## src/rtl/clock_pkg.sv

```systemverilog
// Shared definitions for the alarm-clock timekeeping core.
// Holds the mode encoding, the digit limits and the mode-sequencing helper.
package clock_pkg;

  typedef enum logic [1:0] {
    RUN     = 2'd0,
    SET_HR  = 2'd1,
    SET_MIN = 2'd2
  } mode_t;

  localparam int SEC_TENS_MAX = 5;
  localparam int MIN_TENS_MAX = 5;
  localparam int HR_MAX       = 23;

  localparam int SEC_MOD = (SEC_TENS_MAX + 1) * 10;
  localparam int MIN_MOD = (MIN_TENS_MAX + 1) * 10;
  localparam int HR_MOD  = HR_MAX + 1;

  function automatic mode_t next_mode(input mode_t m);
    mode_t n;
    unique case (m)
      RUN:     n = SET_HR;
      SET_HR:  n = SET_MIN;
      default: n = RUN;
    endcase
    return n;
  endfunction

endpackage

```

## src/rtl/bcd_mod_counter.sv

```systemverilog
// Two-digit BCD counter that wraps at MOD-1 back to 00.
// Ports: clk, reset_n (sync, active-low), inc, clear -> ones, tens, carry (inc at wrap).
import clock_pkg::*;

module bcd_mod_counter #(
  parameter int MOD = SEC_MOD
) (
  input  logic       clk,
  input  logic       reset_n,
  input  logic       inc,
  input  logic       clear,
  output logic [3:0] ones,
  output logic [3:0] tens,
  output logic       carry
);

  localparam logic [3:0] ONES_MAX = 4'((MOD - 1) % 10);
  localparam logic [3:0] TENS_MAX = 4'((MOD - 1) / 10);

  logic at_max;

  assign at_max = (ones == ONES_MAX) && (tens == TENS_MAX);

  // Combinational so the next field steps on the same edge.
  assign carry = inc && at_max && !clear;

  always_ff @(posedge clk) begin
    if (!reset_n) begin
      ones <= '0;
      tens <= '0;
    end else if (clear) begin
      ones <= '0;
      tens <= '0;
    end else if (inc) begin
      if (at_max) begin
        ones <= '0;
        tens <= '0;
      end else if (ones == 4'd9) begin
        ones <= '0;
        tens <= tens + 4'd1;
      end else begin
        ones <= ones + 4'd1;
      end
    end
  end

endmodule

```

## src/rtl/bcd_time_counter.sv

```systemverilog
// 24-hour HH:MM:SS BCD timekeeper with 1 Hz prescaler, button set mode and blink flags.
// Ports: clk, reset_n, mode_btn, inc_btn -> six BCD digits, mode, blank_hr/min, tick_1hz.
import clock_pkg::*;

module bcd_time_counter #(
  parameter int CLK_HZ    = 50_000_000,
  parameter int BLINK_DIV = 12_500_000
) (
  input  logic       clk,
  input  logic       reset_n,
  input  logic       mode_btn,
  input  logic       inc_btn,
  output logic [3:0] sec_ones,
  output logic [3:0] sec_tens,
  output logic [3:0] min_ones,
  output logic [3:0] min_tens,
  output logic [3:0] hr_ones,
  output logic [3:0] hr_tens,
  output logic [1:0] mode,
  output logic       blank_hr,
  output logic       blank_min,
  output logic       tick_1hz
);

  localparam int PW = (CLK_HZ > 1) ? $clog2(CLK_HZ) : 1;
  localparam int BW = (BLINK_DIV > 1) ? $clog2(BLINK_DIV) : 1;

  localparam logic [PW-1:0] PRE_MAX = PW'(CLK_HZ - 1);
  localparam logic [BW-1:0] BLK_MAX = BW'(BLINK_DIV - 1);

  mode_t         mode_q;
  logic [PW-1:0] pre_q;
  logic [BW-1:0] blk_q;
  logic          phase_q;

  logic run;
  logic tick;
  logic set_inc;
  logic leave_set;
  logic sec_c;
  logic min_c;
  logic hr_carry_unused;

  assign run = (mode_q == RUN);

  // A mode press on the wrap cycle wins: time freezes, no tick.
  assign tick      = run && !mode_btn && (pre_q == PRE_MAX);
  assign set_inc   = inc_btn && !mode_btn;
  assign leave_set = mode_btn && (mode_q == SET_MIN);

  bcd_mod_counter #(.MOD(SEC_MOD)) u_sec (
    .clk     (clk),
    .reset_n (reset_n),
    .inc     (tick),
    .clear   (leave_set),
    .ones    (sec_ones),
    .tens    (sec_tens),
    .carry   (sec_c)
  );

  bcd_mod_counter #(.MOD(MIN_MOD)) u_min (
    .clk     (clk),
    .reset_n (reset_n),
    .inc     (sec_c || (set_inc && mode_q == SET_MIN)),
    .clear   (1'b0),
    .ones    (min_ones),
    .tens    (min_tens),
    .carry   (min_c)
  );

  // Minute wraps while setting must not carry into hours.
  bcd_mod_counter #(.MOD(HR_MOD)) u_hr (
    .clk     (clk),
    .reset_n (reset_n),
    .inc     ((min_c && run) || (set_inc && mode_q == SET_HR)),
    .clear   (1'b0),
    .ones    (hr_ones),
    .tens    (hr_tens),
    .carry   (hr_carry_unused)
  );

  always_ff @(posedge clk) begin
    if (!reset_n) begin
      mode_q   <= RUN;
      pre_q    <= '0;
      blk_q    <= '0;
      phase_q  <= 1'b0;
      tick_1hz <= 1'b0;
    end else begin
      tick_1hz <= tick;
      if (mode_btn) begin
        mode_q  <= next_mode(mode_q);
        pre_q   <= '0;
        blk_q   <= '0;
        phase_q <= 1'b0;
      end else if (run) begin
        pre_q <= tick ? '0 : pre_q + PW'(1);
      end else if (blk_q == BLK_MAX) begin
        blk_q   <= '0;
        phase_q <= ~phase_q;
      end else begin
        blk_q <= blk_q + BW'(1);
      end
    end
  end

  assign mode      = mode_q;
  assign blank_hr  = (mode_q == SET_HR) && phase_q;
  assign blank_min = (mode_q == SET_MIN) && phase_q;

endmodule

```

## config.mk

```make
export PLATFORM = asap7
export DESIGN_NAME = bcd_time_counter
export DESIGN_NICKNAME = d
export VERILOG_FILES = /design/src/rtl/clock_pkg.sv /design/src/rtl/bcd_mod_counter.sv /design/src/rtl/bcd_time_counter.sv
export SDC_FILE = /design/constraint.sdc
export NUM_CORES = 1
export LEC_CHECK = 0
export BUFFER_PORTS_ARGS = -buffer_cell BUFx2_ASAP7_75t_R
export CORE_MARGIN = 0.5
export CORE_UTILIZATION = 40
export CORNER = BC
export CTS_CLUSTER_DIAMETER = 5
export DETAILED_ROUTE_END_ITERATION = 8
export SLEW_MARGIN = 20
export SYNTH_ARGS = -nofsm -noshare
export SYNTH_HDL_FRONTEND = slang
export SYNTH_SLANG_ARGS = --single-unit
```

## constraint.sdc

```tcl
# times in ps, capacitances in fF
create_clock -name clk -period 393 [get_ports clk]
set_clock_uncertainty 10 [all_clocks]
set_input_delay 19.65 -clock clk [delete_from_list [all_inputs] [get_ports clk]]
set_output_delay 19.65 -clock clk [all_outputs]
set_load 5 [all_outputs]
```

## asap7_excerpts/config.mk

```make
# Some lines of asap7/config.mk
# A value set with ?= is a default, which the design's own settings replace.
export DONT_USE_CELLS          = *x1p*_ASAP7* *xp*_ASAP7*
export DONT_USE_CELLS          += SDF* ICG*
export PLACE_DENSITY ?= 0.60
export MIN_ROUTING_LAYER       ?= M2
export MIN_CLK_ROUTING_LAYER   ?= M4
export MAX_ROUTING_LAYER       ?= M7
```

## asap7_excerpts/tech.lef

```lef
# Some lines of asap7/lef/asap7_tech_1x_201209.lef
LAYER M1
  TYPE ROUTING ;
  DIRECTION VERTICAL ;
  PITCH 0.036 ;
  WIDTH 0.018 ;
END M1
LAYER M2
  TYPE ROUTING ;
  DIRECTION HORIZONTAL ;
  WIDTH 0.018 ;
  PITCH 0.045 0.036 ;
END M2
LAYER M3
  TYPE ROUTING ;
  DIRECTION VERTICAL ;
  PITCH 0.036 ;
  WIDTH 0.018 ;
END M3
LAYER M4
  TYPE ROUTING ;
  DIRECTION HORIZONTAL ;
  PITCH 0.048 ;
  WIDTH 0.024 ;
END M4
LAYER M5
  TYPE ROUTING ;
  DIRECTION VERTICAL ;
  PITCH 0.048 ;
  WIDTH 0.024 ;
END M5
LAYER M6
  TYPE ROUTING ;
  DIRECTION HORIZONTAL ;
  PITCH 0.064 ;
  WIDTH 0.032 ;
END M6
LAYER M7
  TYPE ROUTING ;
  DIRECTION VERTICAL ;
  PITCH 0.064 ;
  WIDTH 0.032 ;
  TYPE ROUTING ;
  DIRECTION VERTICAL ;
END M7
# Some lines of asap7/lef/asap7sc7p5t_28_R_1x_220121a.lef
SITE asap7sc7p5t
  CLASS CORE ;
  SIZE 0.054 BY 0.270 ;
END asap7sc7p5t
```

## asap7_excerpts/setRC.tcl

```tcl
# Some lines of asap7/setRC.tcl
# kohm/um and fF/um, for estimates until the routed wires are extracted.
set_layer_rc -layer M2 -resistance 4.62311E-02 -capacitance 1.84542E-01
set_layer_rc -layer M3 -resistance 3.63251E-02 -capacitance 1.53955E-01
set_layer_rc -layer M4 -resistance 2.03083E-02 -capacitance 1.89434E-01
set_layer_rc -layer M5 -resistance 1.93005E-02 -capacitance 1.71593E-01
set_layer_rc -layer M6 -resistance 1.18619E-02 -capacitance 1.76146E-01
set_layer_rc -layer M7 -resistance 1.25311E-02 -capacitance 1.47030E-01
set_wire_rc -signal -resistance 3.23151E-02 -capacitance 1.73323E-01
set_wire_rc -clock -resistance 5.13971E-02 -capacitance 1.44549E-01
```

## asap7_excerpts/cells.lib

```liberty
/* Excerpt of the cell library that the flow read, with its values unchanged. It holds, for a
   selection of cell families, the type with the most total area after synthesis of run 1. Some
   cells of the worst setup path after layout of run 1 are included. Some of that path's arcs have
   their delay table, with only the index points near the path's slews and loads. Further tables are
   examples, with their first few index points only. All files have the units and conditions of the
   first. Everything else is left out. */
/* asap7/lib/NLDM/asap7sc7p5t_AO_RVT_FF_nldm_211120.lib.gz */
library (asap7sc7p5t_AO_RVT_FF_nldm_211120) {
  delay_model : table_lookup;
  capacitive_load_unit (1,ff);
  leakage_power_unit : "1pW";
  time_unit : "1ps";
  voltage_unit : "1V";
  input_threshold_pct_fall : 50;
  input_threshold_pct_rise : 50;
  nom_temperature : 0;
  nom_voltage : 0.77;
  output_threshold_pct_fall : 50;
  output_threshold_pct_rise : 50;
  slew_lower_threshold_pct_fall : 10;
  slew_lower_threshold_pct_rise : 10;
  slew_upper_threshold_pct_fall : 90;
  slew_upper_threshold_pct_rise : 90;
  operating_conditions (PVT_0P77V_0C) {
    process : 1;
    temperature : 0;
    voltage : 0.77;
  }
  lu_table_template (delay_template_7x7_x1) {
    variable_1 : input_net_transition;
    variable_2 : total_output_net_capacitance;
  }
  cell (AO21x1_ASAP7_75t_R) {
    area : 0.08748;
    pin (Y) {
      direction : output;
      function : "(A1 * A2) + (B)";
      max_capacitance : 46.08;
      timing () {
        related_pin : "A2";
        timing_sense : positive_unate;
        timing_type : combinational;
        cell_fall (delay_template_7x7_x1) {
          index_1 ("20, 40, 80");
          index_2 ("2.88, 5.76");
          values ( \
            "23.4778, 30.3877", \
            "27.2584, 34.3194", \
            "32.8303, 39.9146" \
          );
        }
      }
    }
    pin (A1) {
      direction : input;
      capacitance : 0.620008;
    }
    pin (A2) {
      direction : input;
      capacitance : 0.634173;
    }
    pin (B) {
      direction : input;
      capacitance : 0.634463;
    }
  }
}
/* asap7/lib/NLDM/asap7sc7p5t_SIMPLE_RVT_FF_nldm_211120.lib.gz */
library (asap7sc7p5t_SIMPLE_RVT_FF_nldm_250407) {
  lu_table_template (delay_template_7x7) {
    variable_1 : input_net_transition;
    variable_2 : total_output_net_capacitance;
  }
  power_lut_template (power_template_7x7) {
    variable_1 : input_transition_time;
    variable_2 : total_output_net_capacitance;
  }
  cell (AND2x2_ASAP7_75t_R) {
    area : 0.08748;
    pin (Y) {
      direction : output;
      function : "(A * B)";
      max_capacitance : 92.16;
      timing () {
        related_pin : "B";
        timing_sense : positive_unate;
        timing_type : combinational;
        cell_rise (delay_template_7x7) {
          index_1 ("5, 10");
          index_2 ("1.44, 2.88");
          values ( \
            "14.5526, 17.064", \
            "16.0074, 18.5079" \
          );
        }
      }
    }
    pin (A) {
      direction : input;
      capacitance : 0.565527;
    }
    pin (B) {
      direction : input;
      capacitance : 0.577011;
    }
  }
  cell (AND3x1_ASAP7_75t_R) {
    area : 0.08748;
    cell_leakage_power : 64.4823;
    leakage_power () {
      value : 64.4823;
    }
    pin (Y) {
      direction : output;
      function : "(A * B * C)";
      max_capacitance : 46.08;
      internal_power () {
        related_pin : "C";
        rise_power (power_template_7x7) {
          index_1 ("5, 10");
          index_2 ("0.72, 1.44");
          values ( \
            "0.362125, 0.371959", \
            "0.351447, 0.361175" \
          );
        }
      }
    }
    pin (A) {
      direction : input;
      capacitance : 0.653322;
    }
    pin (B) {
      direction : input;
      capacitance : 0.612447;
    }
    pin (C) {
      direction : input;
      capacitance : 0.645417;
    }
  }
  cell (NAND2x1_ASAP7_75t_R) {
    area : 0.08748;
    cell_leakage_power : 73.0228;
    leakage_power () {
      value : 73.0228;
    }
    pin (Y) {
      direction : output;
      function : "(!A) + (!B)";
      max_capacitance : 46.08;
    }
    pin (A) {
      direction : input;
      capacitance : 1.07898;
    }
    pin (B) {
      direction : input;
      capacitance : 1.08055;
    }
  }
  cell (OR3x1_ASAP7_75t_R) {
    area : 0.08748;
    cell_leakage_power : 72.8067;
    leakage_power () {
      value : 72.8067;
    }
    pin (Y) {
      direction : output;
      function : "(A) + (B) + (C)";
      max_capacitance : 46.08;
    }
    pin (A) {
      direction : input;
      capacitance : 0.653695;
    }
    pin (B) {
      direction : input;
      capacitance : 0.613187;
    }
    pin (C) {
      direction : input;
      capacitance : 0.646268;
    }
  }
  cell (OR5x1_ASAP7_75t_R) {
    area : 0.11664;
    pin (Y) {
      direction : output;
      function : "(A) + (B) + (C) + (D) + (E)";
      max_capacitance : 46.08;
      timing () {
        related_pin : "D";
        timing_sense : positive_unate;
        timing_type : combinational;
        cell_fall (delay_template_7x7) {
          index_1 ("20, 40");
          index_2 ("5.76, 11.52");
          values ( \
            "50.4247, 65.15", \
            "53.2798, 68.0244" \
          );
        }
      }
    }
    pin (A) {
      direction : input;
      capacitance : 0.56734;
    }
    pin (B) {
      direction : input;
      capacitance : 0.522478;
    }
    pin (C) {
      direction : input;
      capacitance : 0.520474;
    }
    pin (D) {
      direction : input;
      capacitance : 0.52088;
    }
    pin (E) {
      direction : input;
      capacitance : 0.561649;
    }
  }
  cell (XOR2x2_ASAP7_75t_R) {
    area : 0.16038;
    pin (Y) {
      direction : output;
      function : "(A * !B) + (!A * B)";
      max_capacitance : 92.16;
      timing () {
        related_pin : "B";
        timing_sense : non_unate;
        timing_type : combinational;
        cell_rise (delay_template_7x7) {
          index_1 ("5, 10");
          index_2 ("1.44, 2.88");
          values ( \
            "23.7563, 26.3745", \
            "25.3921, 28.0178" \
          );
        }
      }
    }
    pin (A) {
      direction : input;
      capacitance : 0.995826;
    }
    pin (B) {
      direction : input;
      capacitance : 1.08174;
    }
  }
}
/* asap7/lib/NLDM/asap7sc7p5t_SEQ_RVT_FF_nldm_220123.lib */
library (asap7sc7p5t_SEQ_RVT_FF_nldm_220123) {
  lu_table_template (delay_template_7x7) {
    variable_1 : input_net_transition;
    variable_2 : total_output_net_capacitance;
  }
  power_lut_template (passive_power_template_7x1) {
    variable_1 : input_transition_time;
  }
  cell (DFFHQNx1_ASAP7_75t_R) {
    area : 0.2916;
    leakage_power () {
      value : 150.698;
    }
    pin (QN) {
      direction : output;
      function : "IQN";
      max_capacitance : 46.08;
      timing () {
        related_pin : "CLK";
        timing_sense : non_unate;
        timing_type : rising_edge;
        cell_fall (delay_template_7x7) {
          index_1 ("10, 20");
          index_2 ("5.76, 11.52");
          values ( \
            "51.954, 66.7169", \
            "54.6668, 69.46" \
          );
        }
      }
    }
    pin (CLK) {
      direction : input;
      capacitance : 0.52201;
      internal_power () {
        when : "(!D * !QN)";
        fall_power (passive_power_template_7x1) {
          index_1 ("5, 10");
          values ( \
            "0.729938, 0.724046" \
          );
        }
      }
    }
    pin (D) {
      direction : input;
      capacitance : 0.62135;
    }
    ff (IQN,IQNN) {
      clocked_on : "CLK";
      next_state : "!D";
    }
  }
}
```

======== After elaboration in Yosys (flattened, before gate mapping) ========
Cells that the tools add are included.
word-level totals
  logic and storage cells ................. 77
  memories ................................ 0
  register bits after elaboration ......... 78
  input bits .............................. 4
  latch bits .............................. 0
  bits in read-only memories .............. 0
  bits in writable memories ............... 0
cells by class
  bitwise operators ....................... 3
  divide/modulo/power cells ............... 0
  equality and inequality tests ........... 11
  multipliers ............................. 0
  order comparisons ....................... 0
  mux-type cells .......................... 15
  add/sub/neg operators ................... 8
  reduce and logical (&&, ||, !) cells .... 29
  shift operators ......................... 0
operator list
  kind                                                                   number
  4-bit two-way mux                                                      12
  26-bit by 1-bit adder with 26-bit output, second input constant        1
  26-bit equality test, second input constant                            1
  26-bit two-way mux                                                     1
  24-bit by 1-bit adder with 24-bit output, second input constant        1
  4-bit by 1-bit adder with 4-bit output, second input constant          6
  24-bit equality test, second input constant                            1
  24-bit two-way mux                                                     1
  1-bit logical AND                                                      15
  4-bit equality test, second input constant                             3
  4-bit by 2-bit equality test with 1-bit output, second input constant  2
  4-bit by 3-bit equality test with 1-bit output, second input constant  2
  2-bit AND reduction                                                    4
  2-bit nonzero test                                                     3
  2-bit one-hot mux with 2 select lines                                  1
  2-bit OR reduction                                                     2
  1-bit NOT                                                              3
  2-bit by 1-bit equality test with 1-bit output, second input constant  1
  2-bit equality test, second input constant                             1
  1-bit logical NOT                                                      2
  2-bit logical NOT                                                      1
  1-bit logical OR                                                       2

======== Logic depth before layout (Yosys ltp) ========
Gate-level depths: netlist of run 1.
  word-level depth ........................ 10
  gate-level depth with buffers ........... 9
  mapped depth without buffers ............ 7

======== Hierarchy ========
From an unflattened synthesis of run 1, not the netlist that was laid out.
unflattened totals
  cells, all modules ...................... 503
  area total of the unflattened synthesis .. 64.458 um^2
by module, submodules not included
  module                        cells an instance  instances  area each (um^2)
  bcd_time_counter              344                1          45.183
  bcd_mod_counter at u_min ...  51                 2          6.211
  bcd_mod_counter at u_hr       57                 1          6.853

======== Least setup slack after synthesis of run 1 ========
Ideal clock, no wire load.
  path type ............................... reg2reg
  start point ............................. register pre_q[21]
  end point ............................... register u_sec.tens[3]
  cell stages (with the launch flop) ...... 8
  period minus slack after synthesis ...... 286.4 ps
  library setup time ...................... 7.1 ps
  data required time ...................... 375.9 ps
  setup slack ............................. 106.6 ps
  data arrival time ....................... 269.3 ps
  path through ............................ DFFHQNx1 > OR4x1 > OR4x1 > OR5x1 > OR5x1 > OR3x1 > OA211x2 > AO21x2
on the way
  longest elaborated chain between the ends .. 3
ends and longest elaborated chain
  element                               line                    source
  from (decl)                           bcd_time_counter.sv:32  logic [PW-1:0] pre_q;
  from (signal assigned)                bcd_time_counter.sv:97  pre_q <= tick ? '0 : pre_q + PW'(1);
  26-bit equality test                  bcd_time_counter.sv:47  assign tick = run && !mode_btn && (pre_q == PRE_MAX);
  1-bit logical AND                     bcd_time_counter.sv:47
  2-bit AND reduction (no source line)  n/a
  to (signal assigned)                  bcd_mod_counter.sv:40   tens <= tens + 4'd1;
  to (decl)                             bcd_mod_counter.sv:13   output logic [3:0] tens,
Every way passes these cells.
A chain may end at the register's enable or synchronous reset.

======== Worst setup path after layout of run 1 ========
  start point ............................. register mode_q[1] (netlist: mode[1])
  end point ............................... register blk_q[23]
on the way
  longest elaborated chain between the ends .. 1
ends and longest elaborated chain
  element                 line                     source
  from (decl)             bcd_time_counter.sv:31   mode_t mode_q;
  from (signal assigned)  bcd_time_counter.sv:92   mode_q <= next_mode(mode_q);
  2-bit logical NOT       bcd_time_counter.sv:44   assign run = (mode_q == RUN);
  to (signal assigned)    bcd_time_counter.sv:102  blk_q <= blk_q + BW'(1);
  to (decl)               bcd_time_counter.sv:33   logic [BW-1:0] blk_q;
Every way passes these cells.

======== The excerpt's cells in the synthesized netlist of run 1 ========
instances and area
  cell type         number  area of all instances (um^2)
  DFFHQNx1          78      22.745
  AND3x1            47      4.112
  NAND2x1           35      3.062
  OR3x1             33      2.887
  AND2x2            29      2.537
  XOR2x2            13      2.085
  OR5x1             9       1.050
  AO21x1            5       0.437
  other types (19)  173     16.213
  all cells         422     55.127

======== Cell delays on the worst setup path of the routed design of run 1 ========
Loads are pin plus wire capacitance. Wire resistance can move a delay away from a plain table lookup.
start of the path
  path type ............................... reg2reg
  clock arrival at the launching flip-flop .. 46.8 ps
arcs
  cell type  timing arc  edges         input wire delay (ps)  slew at the input (ps)  fanout  load capacitance (fF)  arc delay (ps)
  DFFHQNx1   CLK -> QN   rise -> fall  0.0                    18.1                    10      9.29                   62.5
  AO21x1     A2 -> Y     fall -> fall  1.6                    58.3                    4       3.70                   31.6
  OR5x1      D -> Y      fall -> fall  0.4                    23.0                    9       6.79                   52.9
  OR4x1      A -> Y      fall -> fall  1.3                    43.9                    4       3.25                   39.7
  OR4x1      D -> Y      fall -> fall  0.3                    23.8                    3       2.50                   34.5
  OR2x2      B -> Y      fall -> fall  0.1                    19.8                    2       2.03                   21.6
  XOR2x2     B -> Y      fall -> rise  0.2                    9.8                     1       0.81                   24.2
  AND2x2     B -> Y      rise -> rise  0.1                    7.1                     1       0.66                   13.8
end of the path
  data arrival time ....................... 331.6 ps
  data required time ...................... 422.3 ps
  setup slack ............................. 90.6 ps

==> results of run 1 <==
## cells in the final DEF, fill, tap and decap left out
| master | n |
|---|---|
| AND2x2 | 29 |
| AND3x1 | 47 |
| AND4x1 | 13 |
| AND5x1 | 5 |
| AO21x1 | 5 |
| AO21x2 | 1 |
| AO22x1 | 1 |
| AO32x1 | 1 |
| AOI21x1 | 4 |
| BUFx12 | 2 |
| BUFx2 | 37 |
| BUFx4 | 9 |
| BUFx4f | 1 |
| DFFHQNx1 | 78 |
| INVx1 | 38 |
| INVx3 | 2 |
| NAND2x1 | 35 |
| NAND2x2 | 1 |
| NOR2x1 | 11 |
| NOR3x1 | 2 |
| OA211x2 | 8 |
| OA21x2 | 14 |
| OA31x2 | 2 |
| OAI21x1 | 14 |
| OR2x2 | 18 |
| OR3x1 | 33 |
| OR4x1 | 17 |
| OR5x1 | 9 |
| XNOR2x2 | 11 |
| XOR2x2 | 13 |
## flip-flops by register name, summed over array words and instances (netlist names)
register and count:
u_min.tens 4, phase_q 1, u_hr.tens 4, u_sec.tens 4, u_sec.ones 4, mode 2
blk_q 24, u_min.ones 4, pre_q 26, u_hr.ones 4, tick_1hz 1
## final timing paths
kind         slack (ps)  startpoint   endpoint  cells after the start
max reg2reg          91     mode[1]  blk_q[23]                      7
min                   4    mode_btn    mode[0]                      4
max                  91     mode[1]  blk_q[23]                      7
min reg2reg          34    pre_q[1]   pre_q[1]                      2
## power by group
group	internal, mW	switching (mW)	total (mW)	leakage [nW]
clock network	0.104	0.104	0.208	1.41
logic	0.00865	0.0125	0.0212	23.8
registers	0.300	0.00293	0.303	12.9
## layout make-up
cell class                 count  area [um2]  share of cell area, %
clock inverter                 2      0.1458                 0.2387
clock buffer                  14       1.648                  2.697
inverter                      38       1.662                  2.721
tap                           86       2.508                  4.105
multi-input combinational    294       29.83                  48.83
sequential                    78       22.74                  37.23
timing repair buffer          35       2.552                  4.177
## cell usage after synthesis (5+ instances only)
library cell / n / area share (%)
AND2x2: 29 / 4.6
AND3x1: 47 / 7.5
AND4x1: 13 / 2.4
AND5x1: 5 / 1.1
AO21x1: 5 / 0.79
BUFx2: 11 / 1.5
DFFHQNx1: 78 / 41
INVx1: 38 / 3.0
NAND2x1: 35 / 5.6
NOR2x1: 11 / 1.7
OA211x2: 8 / 1.7
OA21x2: 14 / 2.6
OAI21x1: 14 / 3.0
OR2x2: 18 / 2.9
OR3x1: 33 / 5.2
OR4x1: 17 / 3.1
OR5x1: 9 / 1.9
XNOR2x2: 11 / 3.2
XOR2x2: 13 / 3.8
## worst max-delay path: stages, from the launching register on
cell	delay [ps]
DFFHQNx1	63
AO21x1	32
OR5x1	53
OR4x1	40
OR4x1	35
OR2x2	22
XOR2x2	24
AND2x2	14
## cells by family after synthesis
| kind of cell | synth area share, % |
|---|---|
| flip-flops | 41.26 |
| XOR/XNOR | 6.982 |
| AO/OA/AOI/OAI | 10.31 |
| buffers and inverters | 4.628 |
| AND/OR/NAND/NOR | 36.82 |
## per-layer routing
metal / share of wire (%) / vias to the layer above / wire length [um] / GRT usage [%]
M1: - / 1534 / - / -
M2: 44 / 1990 / 390 / 15.75
M3: 49 / 111 / 437 / 14.12
M4: 5.1 / 27 / 46 / 2.018
M5: 2.5 / 0 / 22 / 2.726
M6: 0 / 0 / 0 / 0
M7: 0 / - / 0 / 0
## timing repair
item / 4_1_cts / 5_1_grt
hold endpoints to repair: 12 / 0
hold buffers: 3 / 0
setup buffers: 0 / 0
## metrics by stage
step	utilization [%]	hold slack, ps
after floorplan	-	20.73
after global placement	43.63	34.18
after detailed placement	43.63	34.59
after CTS	45.11	2.472
after global routing	45.11	2.170
final	45.11	3.567
==> results.cfg, run 1 <==
[global_routing]
track_usage_pct = 7.092
grt_start_max_net_pins = 30
grt_pass1_vias = 3480
grt_pass1_wl_um = 1511
overflow = 0

[pwr]
irDropWorstVdd_mv = 3.072
p_leak_nw = 38.11
power.density_mw_per_mm2 = 8713
p_total_mw = 0.5323

[floorplan]
die-width_um = 12.74
fp.dieArea_um2 = 162.3
pin_count = 33
initial_core_util_pct = 40.71
core_um2 = 135.4
rows = 43
die_y_um = 12.74

[route]
vias = 3662
first_iter_violations = 64
vias_per_cell = 6.695
drt_first_pass_iters = 3
wl_per_cell_um = 1.636
final_antenna_net_count = 0
drcViolationCount = 0
drt-total-wl_um = 895

[timing]
rsz0062_at_grt = false
setup_viol = 0
timing.fmax_ghz = 3.307
worstMarginPinSlew_ps = 86.13
finalHoldViolCount = 0
period_share_pct = 76.94
timing.final.crit_period_ps = 302.4
finalMaxSlewViolations = 0
fin_setup_tns_ps = 0
setup_ws_ps = 90.62
relSlewSlack_pct = 73.08

[setup_path]
critPathLaunchType = flop
critPathRequiredTime_ps = 422
cp-end-kind = flop
critPathKind = reg2reg
worstPathArrival_ps = 332
cp_max_fo = 10

[placed_design]
io_buffers = 32
gp_congestion = 0.5388
postPlaceCellArea_um2 = 59.08
hpwlAfterDp_um = 631.9
dp.cells = 528
dpl_worst_slack_ps = 88.94

[synthesis]
ys_seq_area_share_pct = 41.26
syn_area_per_cell_um2 = 0.1306
syn-num-nets = 426
ys_ff_latch = 78
synth_warnings = 1
synth.cell_area_um2 = 55.13
synth.distinct_cells = 27
netlist_instances = 422
synth-async-reset-ratio_pct = 0
ys.flop_type = DFFHQNx1

[finish]
area_delta_synth_final_pct = 10.82
n_antenna_cell = 0
final_cells = 547
nFillCells = 687
finalNetCount = 460
drive_gt1_share_pct = 32.10
fin_area_um2 = 61.09

[clock_tree]
cts.sinks = 78
cts_made_buffers = 9
cts_max_path_buffers = 2
htreeDepth = 3
cts_resized = 0
clk_pin_slew_ps = 18
clk_latency_ps = 48
cts-root-buf = BUFx4
tritoncts = built

[run_status]
status = completed

[run]
maxCapViolCount = 0

[worst_hold_path]
hold_class = in2reg
Power figures use the tool's default switching activity.
==> run 2: changes to the inputs <==
--- a/config.mk
+++ b/config.mk
@@ -5,6 +5,7 @@
 export SDC_FILE = /design/constraint.sdc
 export NUM_CORES = 1
 export LEC_CHECK = 0
+export ABC_AREA = 1
 export BUFFER_PORTS_ARGS = -buffer_cell BUFx2_ASAP7_75t_R
 export CORE_MARGIN = 0.5
 export CORE_UTILIZATION = 40
==> constraint.sdc (replaced) <==
# times in ps, capacitances in fF
create_clock -name clk -period 260 [get_ports clk]
set_clock_uncertainty 10 [all_clocks]
set_input_delay 13 -clock clk [delete_from_list [all_inputs] [get_ports clk]]
set_output_delay 13 -clock clk [all_outputs]
set_load 5 [all_outputs]
==> results.cfg, run 2 <==
[global_routing]
use_m4_pct = 1.539
track_usage_pct = 7.870
grt_pass1_wl_um = 2001
grt_use_m2_pct = 17.85
overflow = 0
grt_most_used_layer = M2
grt_start_max_net_pins = 22
grt_use_m3_pct = 16.26
grt_pass1_vias = 4460

[synthesis]
ys.flop_type = DFFHQNx1
synth_area_leaders = DFFHQNx1, NOR2x1, NAND2x1
netlist_instances = 585
syn_area_per_cell_um2 = 0.1177
yosysMostFrequentCell = INVx1
yosysTopAreaCellShare_pct = 33.03
syn-num-nets = 589
synth.cell_area_um2 = 68.86
ys_seq_area_share_pct = 33.03
ys_ff_latch = 78
synth_common_cells = INVx1, NOR2x1, DFFHQNx1
synth_warnings = 1
synth.distinct_cells = 32
synth-async-reset-ratio_pct = 0
synth_largest_area_cell = DFFHQNx1

[timing]
period_share_pct = 92.26
timing.final.crit_period_ps = 239.9
rsz0062_at_grt = false
timing.fmax_ghz = 4.169
holdWs_ps = 2.173
fin_setup_tns_ps = 0
finalMaxSlewViolations = 0
relSlewSlack_pct = 70.85
finalHoldViolCount = 0
worstMarginPinSlew_ps = 93.27
setup_viol = 0

[clock_tree]
cts_made_buffers = 9
htreeDepth = 3
cts.sinks = 78
cts-root-buf = BUFx4
holdBufCountCts = 5
cts_resized = 0
clk_latency_ps = 50
postCtsSetupRepairBufs = 0
clk_pin_slew_ps = 24
cts_max_path_buffers = 2
tritoncts = built

[route]
final_antenna_net_count = 0
vias = 4557
wl_per_cell_um = 1.614
drcViolationCount = 0
first_iter_violations = 67
vias_per_cell = 6.242
drt_first_pass_iters = 4
drt-total-wl_um = 1178

[finish]
regMostFlops = pre_q
reg_top3 = pre_q (26), blk_q (24)
n_antenna_cell = 0
final_common_cell = INVx1
mostFrequentLayoutCells = INVx1, NOR2x1, DFFHQNx1, NAND2x1, AND3x1
largest_register_ffs = 26
finalNetCount = 633
final_cells = 730
drive_gt1_share_pct = 23.03
final_util_pct = 44.75
area_delta_synth_final_pct = 10.06

[placed_design]
hpwlAfterDp_um = 912.3
gp_congestion = 0.5371
io_buffers = 32
dp.cells = 709

[pwr]
p_total_mw = 0.8496
irDropWorstVdd_mv = 2.966
power.density_mw_per_mm2 = 11210
p_leak_nw = 45.21

[setup_path]
critPathRequiredTime_ps = 297
critPathKind = reg2reg
worstPathArrival_ps = 277
critPathLaunchType = flop
cp-end-kind = flop
cp_max_fo = 7

[run_status]
status = completed

[floorplan]
pin_count = 33
die-width_um = 14.12
rows = 48
fp.dieArea_um2 = 199.4
core_um2 = 169.4
initial_core_util_pct = 40.66
die_y_um = 14.12

[run]
maxCapViolCount = 0

[worst_hold_path]
hold_class = in2reg
## run 2: changes by cell type after synthesis, sizes merged, moves of 8 or more
cell | before | now
AO21 | 6 | 22
AOI21 | 4 | 33
INV | 38 | 101
NAND2 | 36 | 71
NAND3 | 0 | 12
NOR2 | 11 | 88
OAI21 | 14 | 23
OR2 | 18 | 3
OR3 | 33 | 0
OR4 | 17 | 7
OR5 | 9 | 1
XNOR2 | 11 | 2
## run 2: cell type report
cell class	instances	area, um2
sequential	78	22.74
multi-input combinational	390	39.98
fill	910	93.57
clock buffer	11	1.473
clock inverter	5	0.4666
timing repair buffer	49	3.747
inverter	101	4.578
tap	96	2.799
## run 2: power breakdown
group / internal, mW / leakage [nW] / switching, mW / total (mW)
Clock: 0.157 / 1.59 / 0.185 / 0.342
Combinational: 0.0167 / 30.8 / 0.0347 / 0.0514
Sequential: 0.452 / 12.9 / 0.00427 / 0.456
Total: 0.626 / 45.2 / 0.224 / 0.850
## run 2: logic make-up (layout without fill, tap and decap cells)
logic type / Yosys count / after routing / share of synthesized area, %
and+or+nand+nor: 281 / 281 / 39.89
buffers and inverters: 117 / 166 / 8.914
AOI/OAI and AO/OA: 98 / 98 / 15.60
DFF: 78 / 78 / 33.03
xor gates and xnor gates: 11 / 11 / 2.562
## run 2: metrics by stage
stage	setup WS [ps]	instance area (um2)
floorplan	32.92	68.86
global placement	23.00	73.48
detailed placement	19.44	73.48
CTS	21.58	75.79
global route	11.37	75.79
finish	20.12	75.79
## run 2: layer usage
layer / part of all wire (%) / routed length, um
M7: 0 / 0
M3: 52 / 611
M5: 2.2 / 26
M6: 0 / 0
M4: 4.9 / 58
M2: 41 / 481
## run 2: critical path: stages, from the launching register on
cell and delay [ps]:
DFFHQNx1 59, NAND2x2 24, NOR2x1 13, NAND2x1 10, NOR2x1 12, NAND2x2 13, OAI21x1 20, AOI21x1 37
NOR2x2 16, NOR2x1 14, NOR2x2 7
## run 2: final timing paths
| check | start | to | slack, ps | depth (start not counted) |
|---|---|---|---|---|
| worst min-delay path | mode_btn | mode[0] | 2 | 4 |
| worst max-delay path | mode[0] | u_hr.ones[1] | 20 | 10 |
| worst min register to register | blk_q[1] | blk_q[1] | 27 | 1 |
| worst max register to register | mode[0] | u_hr.ones[1] | 20 | 10 |
